`src/rtl/uart_tx_pkg.sv`:
```
// uart_tx_pkg: shared FSM state type and line/parity constants for the UART TX FIFO reader.
package uart_tx_pkg;
    typedef enum logic [2:0] {IDLE, START, DATA, PARITY, STOP} state_e;
    localparam logic PAR_EVEN  = 1'b0;
    localparam logic PAR_ODD   = ~PAR_EVEN;
    localparam logic LINE_IDLE = 1'b1;
endpackage

```
`src/rtl/uart_tx_bit_timer.sv`:
```
// uart_tx_bit_timer: prescale counter that pulses bit_done_o on the last cycle of each UART bit.
//   CLK, RST    clock and synchronous active-high reset
//   clear_i     hold the counter at zero (used while idle)
//   presc_i     cycles per bit, already forced to at least 1
//   bit_done_o  high for one cycle when the counter reaches presc_i-1
module uart_tx_bit_timer #(
    parameter int PRESC_WIDTH = 16
) (
    input  logic                   CLK,
    input  logic                   RST,
    input  logic                   clear_i,
    input  logic [PRESC_WIDTH-1:0] presc_i,
    output logic                   bit_done_o
);
    logic [PRESC_WIDTH-1:0] cnt_q, cnt_d;
    assign bit_done_o = cnt_q == presc_i - PRESC_WIDTH'(1);
    assign cnt_d = (clear_i || bit_done_o) ? '0 : cnt_q + PRESC_WIDTH'(1);
    always_ff @(posedge CLK) cnt_q <= RST ? '0 : cnt_d;
endmodule

```
`src/rtl/uart_fifo_tx.sv`:
```
// uart_fifo_tx: pops bytes from the TX async FIFO read port and serializes them as UART frames.
//   CLK, RST      FIFO read-domain clock, synchronous active-high reset
//   PRESCALE      cycles per bit (0 acts as 1), PAR_EN/PAR_TYP parity enable / odd select
//   FIFO_EMPTY, FIFO_RD_DATA  fall-through FIFO head; FIFO_R_INC one-cycle pop strobe
//   TX_OUT        registered serial line, idle high; BUSY high while a frame is on the line
module uart_fifo_tx #(
    parameter int DATA_WIDTH  = 8,
    parameter int PRESC_WIDTH = 16
) (
    input  logic                   CLK,
    input  logic                   RST,
    input  logic [PRESC_WIDTH-1:0] PRESCALE,
    input  logic                   PAR_EN,
    input  logic                   PAR_TYP,
    input  logic                   FIFO_EMPTY,
    input  logic [DATA_WIDTH-1:0]  FIFO_RD_DATA,
    output logic                   FIFO_R_INC,
    output logic                   TX_OUT,
    output logic                   BUSY
);
    import uart_tx_pkg::*;
    localparam int IW = DATA_WIDTH > 1 ? $clog2(DATA_WIDTH) : 1;
    localparam logic [IW-1:0] LAST = IW'(DATA_WIDTH - 1);
    state_e                 state_q, state_d;
    logic [DATA_WIDTH-1:0]  shreg_q, shreg_d;
    logic [PRESC_WIDTH-1:0] presc_q, presc_d;
    logic [IW-1:0]          idx_q, idx_d;
    logic                   par_en_q, par_en_d, par_q, par_d, tx_q, tx_d, bit_done;
    assign FIFO_R_INC = state_q == IDLE && !FIFO_EMPTY && !RST;
    assign TX_OUT = tx_q;
    assign BUSY = state_q != IDLE;
    uart_tx_bit_timer #(.PRESC_WIDTH(PRESC_WIDTH)) u_timer (
        .CLK        (CLK),
        .RST        (RST),
        .clear_i    (state_q == IDLE),
        .presc_i    (presc_q),
        .bit_done_o (bit_done)
    );
    always_comb begin
        state_d  = state_q;
        shreg_d  = shreg_q;
        presc_d  = presc_q;
        idx_d    = idx_q;
        par_en_d = par_en_q;
        par_d    = par_q;
        case (state_q)
            IDLE: if (FIFO_R_INC) begin
                state_d  = START;
                shreg_d  = FIFO_RD_DATA;
                presc_d  = PRESCALE == '0 ? PRESC_WIDTH'(1) : PRESCALE;
                par_en_d = PAR_EN;
                par_d    = ^FIFO_RD_DATA ^ (PAR_TYP == PAR_ODD);
            end
            START: if (bit_done) begin
                state_d = DATA;
                idx_d   = '0;
            end
            DATA: if (bit_done) begin
                shreg_d = shreg_q >> 1;
                idx_d   = idx_q + IW'(1);
                if (idx_q == LAST) state_d = par_en_q ? PARITY : STOP;
            end
            PARITY: if (bit_done) state_d = STOP;
            STOP: if (bit_done) state_d = IDLE;
            default: state_d = IDLE;
        endcase
        // TX_OUT is registered, so drive the level belonging to the state being entered.
        tx_d = state_d == START ? 1'b0 : state_d == DATA ? shreg_d[0] : state_d == PARITY ? par_d : LINE_IDLE;
    end
    always_ff @(posedge CLK) begin
        if (RST) begin
            state_q  <= IDLE;
            shreg_q  <= '0;
            presc_q  <= PRESC_WIDTH'(1);
            idx_q    <= '0;
            par_en_q <= 1'b0;
            par_q    <= 1'b0;
            tx_q     <= LINE_IDLE;
        end else begin
            state_q  <= state_d;
            shreg_q  <= shreg_d;
            presc_q  <= presc_d;
            idx_q    <= idx_d;
            par_en_q <= par_en_d;
            par_q    <= par_d;
            tx_q     <= tx_d;
        end
    end
endmodule

```
`config.mk`:
```
export PLATFORM = asap7
export DESIGN_NAME = uart_fifo_tx
export DESIGN_NICKNAME = d
export VERILOG_FILES = /design/src/rtl/uart_tx_pkg.sv /design/src/rtl/uart_tx_bit_timer.sv /design/src/rtl/uart_fifo_tx.sv
export SDC_FILE = /design/constraint.sdc
export NUM_CORES = 1
export LEC_CHECK = 0
export BUFFER_PORTS_ARGS = -buffer_cell BUFx2_ASAP7_75t_R
export CORE_MARGIN = 2
export CORE_UTILIZATION = 54
export CORNER = BC
export CTS_CLUSTER_DIAMETER = 50
export DETAILED_ROUTE_END_ITERATION = 10
export GPL_ROUTABILITY_DRIVEN = 0
export MAX_ROUTING_LAYER = M5
export PLACE_DENSITY = 0.81
export SYNTH_ARGS = -nofsm -noshare
export SYNTH_HDL_FRONTEND = slang
export SYNTH_SLANG_ARGS = --single-unit
```
`constraint.sdc`:
```
# times in ps, capacitances in fF
create_clock -name CLK -period 290 [get_ports CLK]
set_input_delay 58 -clock CLK [delete_from_list [all_inputs] [get_ports CLK]]
set_output_delay 58 -clock CLK [all_outputs]
set_load 1 [all_outputs]
```
==> impl_metrics.csv, run 1 <==
group,metric,value,unit
cts,numCtsBuffers,5,
cts,clock-sinks,49,
power_and_ir_drop,cellInternalPower,427.2,uW
grt,grt_max_degree,31,
place,numPortBuffers,31,
cts,cts_tree,"done",
grt,gr-usage-all-layers,7.709,%
grt,grt_pass1_vias,2890,
floorplan,boundaryPins,32,
route,initialDrtViolationCount,116,
floorplan,core.rowCount,32,
route,dr_wl_m3,385,um
yosys,synth_warnings,1,
power_and_ir_drop,vdd_drop_max,0.003422,V
route,drt_pre_antenna_iters,4,
cts,cts_hold_buf,0,
power_and_ir_drop,p_comb_share,28.0,%
power_and_ir_drop,cellLeakagePower,0.03306,uW
place,dp_worst_setup_slack,4.931,ps
critical_path,critical_path_class,"reg2reg",
worst_hold_path,hold_class,"in2reg",
layout,most-common-layout-cells,"47 x DFFHQNx1_ASAP7_75t_R, 36 x BUFx2_ASAP7_75t_R, 33 x NAND2x1_ASAP7_75t_R",
yosys,postSynthCellCount,326,
yosys,asyncSetResetFlopFracSynth,0,%
timing,finalHoldViolations,0,
layout,syn2layout_area_growth,14.47,%
timing,rsz_0062_raised_after_global_routing,"false",
timing,slew_headroom,73.56,%
layout,mostFrequentLayoutCell,"DFFHQNx1_ASAP7_75t_R",
floorplan,core_area,76.52,sq um
timing,fmaxAchievable,3.535,GHz
yosys,postSynthNetCount,355,
route,routed_wl,801,um
layout,drive_above_1_share,43.39,%
cts,worstSkewPairLatency,42,ps
critical_path,critical_path_required,333,ps
timing,setup_viol,0,
route,m2Wirelength,314,um
yosys,synth.yosys.seq_area_share,33.13,%
route,detail_route.wl_per_cell,1.812,um
floorplan,floorplan.die_area,167.3,sq um
timing,finalWorstSetupSlack,7.086,ps
power_and_ir_drop,clkPwrFrac,24.4,%
critical_path,timing.critical_path.fanout_max,7,
layout,final.fill_count,418,
timing,post-route-min-period,282.9,ps
route,vias,3066,
cts,cts.reportedPaths.clkPinSlew,32,ps
yosys,synth_cell_type_count,39,
floorplan,floorplan.initialDensity,56.36,%
run,timing.max_cap.violations,0,
grt,grt_overflow,0,
layout,nets,406,
cts,cts_max_path_buffers,2,
critical_path,cp-start-kind,"register",
critical_path,critPathCaptureType,"register",
route,m4RoutedLength,84,um
floorplan,chipHeight,12.94,um
power_and_ir_drop,sequentialPowerShare,47.6,%
power_and_ir_drop,totalPowerFinal,596.7,uW
layout,antennaDiodeCount,0,
yosys,ys_dominant_reg_cell,"DFFHQNx1_ASAP7_75t_R",
critical_path,crit_arrival,326,ps
timing,worst-slew-pin-transition,84.60,ps
power_and_ir_drop,p_sw,169.5,uW
yosys,area_of_the_mapped_netlist,43.13,sq um
route,remaining_drc_errors,0,
yosys,syn-mean-instance-area,0.1323,sq um
power_and_ir_drop,power_switching_share,28.41,%
route,detail_route.vias_per_cell,6.937,
grt,grt_first_pass_wirelength,1.318,mm
cts,clk_root_buffer_cell,"BUFx2_ASAP7_75t_R",
timing,skew,3.960,ps
power_and_ir_drop,power.density,12090,nW/um^2
floorplan,fp.dieW,12.94,um
timing,final.setup.tns,0,ps
timing,period_share,97.56,%
status,run_status,"completed",
route,drt.antenna.violating_nets,0,
yosys,ys_ff_latch,49,
cts,ctsHtreeMaxLevel,2,
timing,report.final.slew_viol_count,0,
place,place_hpwl,622.8,um
-- worst max-delay path, cell delays in order, from the launching register on --
cell                  delay (ps)
DFFHQNx1_ASAP7_75t_R          49
AND4x1_ASAP7_75t_R            42
AND4x1_ASAP7_75t_R            29
XNOR2x2_ASAP7_75t_R           27
AND4x1_ASAP7_75t_R            20
AND3x4_ASAP7_75t_R            27
AO21x1_ASAP7_75t_R            16
OA211x2_ASAP7_75t_R           29
OR4x1_ASAP7_75t_R             27
AO21x1_ASAP7_75t_R            16
-- timing repair --
item | CTS | global route
endpoints found under the setup margin | 0 | 14
setup buffers | 0 | 2
resized for setup | 0 | 1
-- cell families after synthesis --
kind of cell / count (synthesis) / share of synthesized area [%]
buf+inv: 39 / 5.240
flops: 49 / 33.13
simple gates: 143 / 32.69
xor+xnor: 32 / 11.93
compound gates: 63 / 17.00
-- routing by layer --
layer	up-vias	global-route usage [%]	share of wire, %
M1	1242	-	-
M2	1660	13.07	39
M3	145	12.12	48
M4	19	2.189	10
M5	0	1.316	2.1
M6	0	-	0
M7	-	-	0
-- final timing paths --
kind / start / end / slack [ps] / depth (start not counted)
max: presc_q[1]$_SDFFE_PP0P_ / TX_OUT$_SDFF_PP1_ / 7 / 9
min: RST / shreg_q[7]$_SDFFE_PP0P_ / 31 / 2
max reg2reg: presc_q[1]$_SDFFE_PP0P_ / TX_OUT$_SDFF_PP1_ / 7 / 9
min reg2reg: idx_q[2]$_SDFFE_PP0P_ / idx_q[2]$_SDFFE_PP0P_ / 38 / 1
-- layout make-up --
cell class / instances / area, sq um / share of cell area [%]
Multi-Input combinational cell: 238 / 26.68 / 54.05
Sequential cell: 49 / 14.32 / 29.00
Timing Repair Buffer: 57 / 4.534 / 9.185
Tap cell: 64 / 1.866 / 3.780
Inverter: 26 / 1.137 / 2.304
Clock buffer: 8 / 0.8311 / 1.683
-- power groups by stage --
stage	combinational (uW)	clock [uW]	sequential [uW]
finish	167	145	284
global route	174	154	285
CTS	165	146	284
detailed placement	164	0	294
global placement	163	0	294
floorplan	132	0	295
-- state kept, by name, summed over array words and instances, names as in the netlist --
signal / count
TX_OUT: 1
idx_q: 3
par_en_q: 1
par_q: 1
presc_q: 16
shreg_q: 8
state_q: 3
u_timer.cnt_q: 16
-- metrics by stage --
stage	util, %	area (sq um)	std cells	hold slack [ps]
2_1_floorplan	-	43.16	326	35.01
3_3_place_gp	63.07	48.26	432	36.07
3_5_place_dp	63.07	48.26	432	37.30
4_1_cts	64.16	49.09	440	31.80
5_1_grt	64.52	49.37	442	30.28
6_report	64.52	49.37	442	31.42
-- cell usage after synthesis (all sizes together) (2+ instances only) --
cell type | count | area share, %
OR5 | 2 | 0.54
NOR2 | 15 | 3.2
OAI21 | 4 | 1.1
AND3 | 27 | 6.1
XOR2 | 13 | 4.9
NAND2 | 34 | 7.0
AOI21 | 5 | 1.4
AO21 | 10 | 2.0
OR3 | 16 | 3.2
AND4 | 9 | 2.1
OA21 | 9 | 2.1
OR4 | 7 | 1.7
XNOR2 | 19 | 7.1
BUF | 13 | 2.6
AND5 | 5 | 2.2
AND2 | 10 | 2.2
NAND3 | 3 | 1.1
OR2 | 14 | 3.0
AO32 | 2 | 0.54
AO22 | 5 | 1.5
OA211 | 23 | 6.2
DFFHQN | 49 | 33
INV | 26 | 2.6
Power figures use the tool's default switching activity.
==> run 2, diff against run 1 <==
CTS_BUF_LIST = BUFx16f_ASAP7_75t_R   (was default)
==> run 2 against run 1 <==
Critical path depth did not move; clock power rose by 79%; non-clock buffer count fell by 2; power rose by 19%; register-to-register slack got worse by 5 ps; sequential share of layout area fell by 0.45 points; sequential cell count did not move; via count rose by 0.13%; cell area rose by 1.6%; clock-buffer cell count fell by 3; critical endpoint unchanged; largest power group unchanged.
==> impl_metrics.csv, run 2 (synthesis gave the netlist of run 1 again) <==
group,metric,value,unit
critical_path,cp-start-kind,"register",
cts,clk_root_buffer_cell,"BUFx16f_ASAP7_75t_R",
cts,cts_max_path_buffers,2,
layout,multiInputGateArea,26.68,sq um
route,remaining_drc_errors,0,
grt,grt_pass1_vias,2904,
timing,report.final.slew_viol_count,0,
floorplan,floorplan.die_area,167.3,sq um
place,place_hpwl,622.8,um
cts,cts_tree,"done",
timing,whs,37.10,ps
layout,antennaDiodeCount,0,
floorplan,core_area,76.52,sq um
layout,largest_registers,"presc_q (16), u_timer.cnt_q (16), shreg_q (8)",
floorplan,chipHeight,12.94,um
cts,clock-sinks,49,
layout,most-common-layout-cells,"47 x DFFHQNx1_ASAP7_75t_R, 33 x NAND2x1_ASAP7_75t_R, 31 x BUFx2_ASAP7_75t_R",
timing,fmaxAchievable,3.472,GHz
cts,ctsHtreeMaxLevel,2,
timing,setup_viol,0,
route,routed_wl,809,um
grt,grt_max_degree,31,
layout,final_area,50.14,sq um
critical_path,critical_path_required,317,ps
cts,numCtsBuffers,5,
floorplan,boundaryPins,32,
place,numPortBuffers,31,
timing,finalHoldViolations,0,
grt,grt_overflow,0,
layout,drive_above_1_share,43.09,%
cts,worstSkewPairLatency,33,ps
route,drt.antenna.violating_nets,0,
route,drt_pre_antenna_iters,4,
cts,cts_post_setup_buffers_inserted,0,
critical_path,timing.critical_path.fanout_max,4,
critical_path,r2r_setup_slack,2,ps
cts,cts_hold_buf,0,
critical_path,critPathCaptureType,"register",
layout,final_util,65.53,%
timing,period_share,99.32,%
timing,skew,2.629,ps
floorplan,core.rowCount,32,
status,run_status,"completed",
worst_hold_path,hold_class,"reg2reg",
grt,grt_first_pass_wirelength,1.329,mm
route,detail_route.wl_per_cell,1.839,um
grt,gr-usage-all-layers,7.796,%
power_and_ir_drop,cellLeakagePower,0.03396,uW
timing,slew_headroom,75.46,%
power_and_ir_drop,power.density,14200,nW/um^2
route,initialDrtViolationCount,108,
route,vias,3070,
power_and_ir_drop,totalPowerFinal,712.2,uW
layout,nets,404,
power_and_ir_drop,vdd_drop_max,0.004876,V
layout,mostFrequentLayoutCell,"DFFHQNx1_ASAP7_75t_R",
floorplan,floorplan.initialDensity,56.36,%
timing,worst-slew-pin-transition,78.52,ps
layout,sequential_cell_area,14.32,sq um
critical_path,crit_arrival,315,ps
floorplan,fp.dieW,12.94,um
timing,final.setup.tns,0,ps
cts,cts.reportedPaths.clkPinSlew,10,ps
critical_path,critical_path_class,"reg2reg",
layout,final.fill_count,412,
layout,syn2layout_area_growth,16.26,%
run,timing.max_cap.violations,0,
route,detail_route.vias_per_cell,6.977,
place,place_area,48.26,sq um
timing,post-route-min-period,288.0,ps
run 2: changes by cell type in the layout (fill, tap and decap cells not counted):
cell / previous run / this run
BUFx12_ASAP7_75t_R: 1 / 0
BUFx16f_ASAP7_75t_R: 0 / 5
BUFx2_ASAP7_75t_R: 36 / 31
BUFx3_ASAP7_75t_R: 26 / 24
BUFx4f_ASAP7_75t_R: 2 / 0
INVx2_ASAP7_75t_R: 0 / 3
run 2: final cells by class:
cell class	instances	share of cell area, %
multi-input cells	238	53.21
flip-flops and latches	49	28.55
repair buffers	55	8.694
well taps	64	3.722
clock buffers	5	3.199
inverters	26	2.268
clock inverters	3	0.3489
run 2: routing by layer:
layer  vias up  GRT usage [%]  routed length [um]
M6           0              -                   0
M2        1662          12.94                 311
M7           -              -                   0
M1        1238              -                   -
M5           0          1.390                  18
M4          19          2.546                  86
M3         151          12.19                 392
run 2: worst paths after layout:
path | startpoint | endpoint | cells after the start
max | presc_q[4]$_SDFFE_PP0P_ | TX_OUT$_SDFF_PP1_ | 9
min | idx_q[2]$_SDFFE_PP0P_ | idx_q[2]$_SDFFE_PP0P_ | 1
max reg2reg | presc_q[4]$_SDFFE_PP0P_ | TX_OUT$_SDFF_PP1_ | 9
min reg2reg | idx_q[2]$_SDFFE_PP0P_ | idx_q[2]$_SDFFE_PP0P_ | 1
run 2: timing repair:
item | 4_1_cts | 5_1_grt
gates resized for setup | 0 | 1
endpoints found under the hold margin | 0 | 0
setup endpoints to repair | 0 | 4
run 2: through the flow:
stage | instances | setup slack [ps]
finish | 440 | 1.978
global route | 440 | -1.456
CTS | 440 | 5.233
detailed placement | 432 | 4.931
global placement | 432 | 7.501
floorplan | 326 | -5.707
run 2: where the power goes:
group          leakage (uW)  switching [uW]  internal [uW]
Combinational        0.0242            74.5           90.9
Clock               0.00173            98.9            160
Sequential          0.00801            12.9            275
run 2: worst max-delay path: stages, from the launching register on:
cell,delay (ps)
DFFHQNx1_ASAP7_75t_R,48
AND5x1_ASAP7_75t_R,42
AND5x2_ASAP7_75t_R,36
NOR2x1_ASAP7_75t_R,8
AO32x1_ASAP7_75t_R,32
OA211x2_ASAP7_75t_R,27
AO21x1_ASAP7_75t_R,15
OA211x2_ASAP7_75t_R,30
OR4x1_ASAP7_75t_R,27
AO21x1_ASAP7_75t_R,16
==> run 3, diff against run 2 <==
CORE_ASPECT_RATIO = 0.6   (was default)
==> run 3 against run 2 <==
Maximum frequency up 1.2%; sequential share of layout area about the same; via count up 1.1%; routed wire length up 6.9%; worst hold slack better by 0.87 ps; sequential power about the same; critical path depth unchanged; critical endpoint unchanged; largest cell class unchanged; largest power group unchanged.
==> impl_metrics.csv, run 3 (synthesis gave the netlist of run 1 again) <==
group,metric,value,unit
floorplan,core_area,77.27,sq um
layout,sequential_cell_area,14.32,sq um
route,vias,3105,
timing,slew_headroom,77.74,%
grt,grt_max_degree,31,
place,place_hpwl,679.1,um
route,drt_pre_antenna_iters,4,
floorplan,core.rowCount,25,
layout,syn2layout_area_growth,16.12,%
power_and_ir_drop,totalPowerFinal,717.1,uW
cts,cts_tree,"done",
timing,report.final.slew_viol_count,0,
route,drt.antenna.violating_nets,0,
route,detail_route.wl_per_cell,2.012,um
layout,drive_above_1_share,43.42,%
layout,mostFrequentLayoutCell,"DFFHQNx1_ASAP7_75t_R",
critical_path,critical_path_class,"reg2reg",
cts,numCtsBuffers,5,
timing,period_share,98.13,%
route,m4RoutedLength,101,um
route,dr_wl_m3,352,um
layout,multiInputGateArea,26.68,sq um
cts,worstSkewPairLatency,33,ps
grt,grt_overflow,0,
route,routed_wl,865,um
floorplan,fp.dieW,15.54,um
timing,finalHoldViolations,0,
route,remaining_drc_errors,0,
cts,clk_root_buffer_cell,"BUFx16f_ASAP7_75t_R",
critical_path,crit_arrival,313,ps
timing,setup_viol,0,
critical_path,cp-start-kind,"register",
layout,nets,408,
floorplan,floorplan.initialDensity,55.81,%
route,m2Wirelength,375,um
critical_path,r2r_setup_slack,5,ps
run,timing.max_cap.violations,0,
status,run_status,"completed",
layout,most-common-layout-cells,"47 x DFFHQNx1_ASAP7_75t_R, 33 x NAND2x1_ASAP7_75t_R, 31 x BUFx2_ASAP7_75t_R",
timing,finalWorstSetupSlack,5.420,ps
floorplan,boundaryPins,32,
critical_path,timing.critical_path.fanout_max,4,
cts,cts.reportedPaths.clkPinSlew,9,ps
route,detail_route.vias_per_cell,7.221,
floorplan,chipHeight,10.92,um
power_and_ir_drop,vdd_drop_max,0.005079,V
cts,cts_hold_buf,0,
route,initialDrtViolationCount,100,
worst_hold_path,hold_class,"reg2reg",
place,numPortBuffers,31,
timing,rsz_0062_raised_after_global_routing,"false",
cts,ctsHtreeMaxLevel,2,
layout,final.fill_count,367,
critical_path,critical_path_required,318,ps
cts,clock-sinks,49,
layout,antennaDiodeCount,0,
power_and_ir_drop,cellLeakagePower,0.03447,uW
grt,grt_first_pass_wirelength,1.385,mm
grt,gr-usage-all-layers,8.115,%
layout,largest_registers,"presc_q (16), u_timer.cnt_q (16), shreg_q (8)",
layout,final_area,50.08,sq um
place,dp_worst_setup_slack,3.577,ps
critical_path,critPathCaptureType,"register",
place,place_area,48.11,sq um
cts,cts_max_path_buffers,2,
timing,skew,2.799,ps
timing,worst-slew-pin-transition,71.22,ps
floorplan,floorplan.die_area,169.7,sq um
timing,post-route-min-period,284.6,ps
grt,grt_pass1_vias,2883,
timing,fmaxAchievable,3.514,GHz
power_and_ir_drop,power.density,14320,nW/um^2
==> run 3: changes by cell type in the layout (fill, tap and decap cells not counted), sizes merged <==
| cell | before | now |
|---|---|---|
| BUF | 60 | 64 |
==> run 3: path summary, 6_finish.rpt <==
kind | end | startpoint | depth (start not counted)
setup / recovery | TX_OUT$_SDFF_PP1_ | presc_q[3]$_SDFFE_PP0P_ | 9
hold / removal | idx_q[2]$_SDFFE_PP0P_ | idx_q[2]$_SDFFE_PP0P_ | 1
setup reg to reg | TX_OUT$_SDFF_PP1_ | presc_q[3]$_SDFFE_PP0P_ | 9
hold reg to reg | idx_q[2]$_SDFFE_PP0P_ | idx_q[2]$_SDFFE_PP0P_ | 1
==> run 3: timing repair <==
item,4_1_cts,5_1_grt
setup buffers,0,1
endpoints found under the setup margin,0,4
gates resized for setup,0,1
==> run 3: critical path, cell delays in order (launching register included) <==
cell	delay, ps
DFFHQNx1_ASAP7_75t_R	47
AND5x1_ASAP7_75t_R	42
AND5x2_ASAP7_75t_R	36
NOR2x1_ASAP7_75t_R	8
AO32x1_ASAP7_75t_R	32
OA211x2_ASAP7_75t_R	27
AO21x1_ASAP7_75t_R	14
OA211x2_ASAP7_75t_R	29
OR4x1_ASAP7_75t_R	27
AO21x1_ASAP7_75t_R	16
==> run 3: metrics by stage <==
stage               utilization, %  setup TNS [ps]  cells  hold slack (ps)
global placement             62.26               0    421            36.68
finish                       64.81               0    430            37.96
global route                 64.81               0    430            39.12
detailed placement           62.26               0    421            37.71
CTS                          64.57               0    429            37.90
floorplan                        -          -5.707    326            35.01
==> run 3: area by class of cell <==
cell class,count,area share (%)
multi-input combinational,238,53.28
tap,50,2.911
clock buffer,5,3.202
clock inverter,3,0.3493
sequential,49,28.59
timing repair buffer,59,9.403
inverter,26,2.271
==> run 3: routing by layer <==
metal / global-route usage [%] / part of all wire, %
M2: 15.80 / 43
M4: 2.726 / 12
M3: 9.988 / 41
M7: - / 0
M6: - / 0
M5: 2.201 / 4.0
==> run 3: where the power goes <==
group / leakage [uW] / switching (uW) / total, uW / internal [uW]
clock network: 0.00173 / 100 / 261 / 161
registers: 0.00801 / 12.8 / 287 / 275
logic: 0.0247 / 76.9 / 169 / 91.8
total: 0.0345 / 190 / 717 / 527
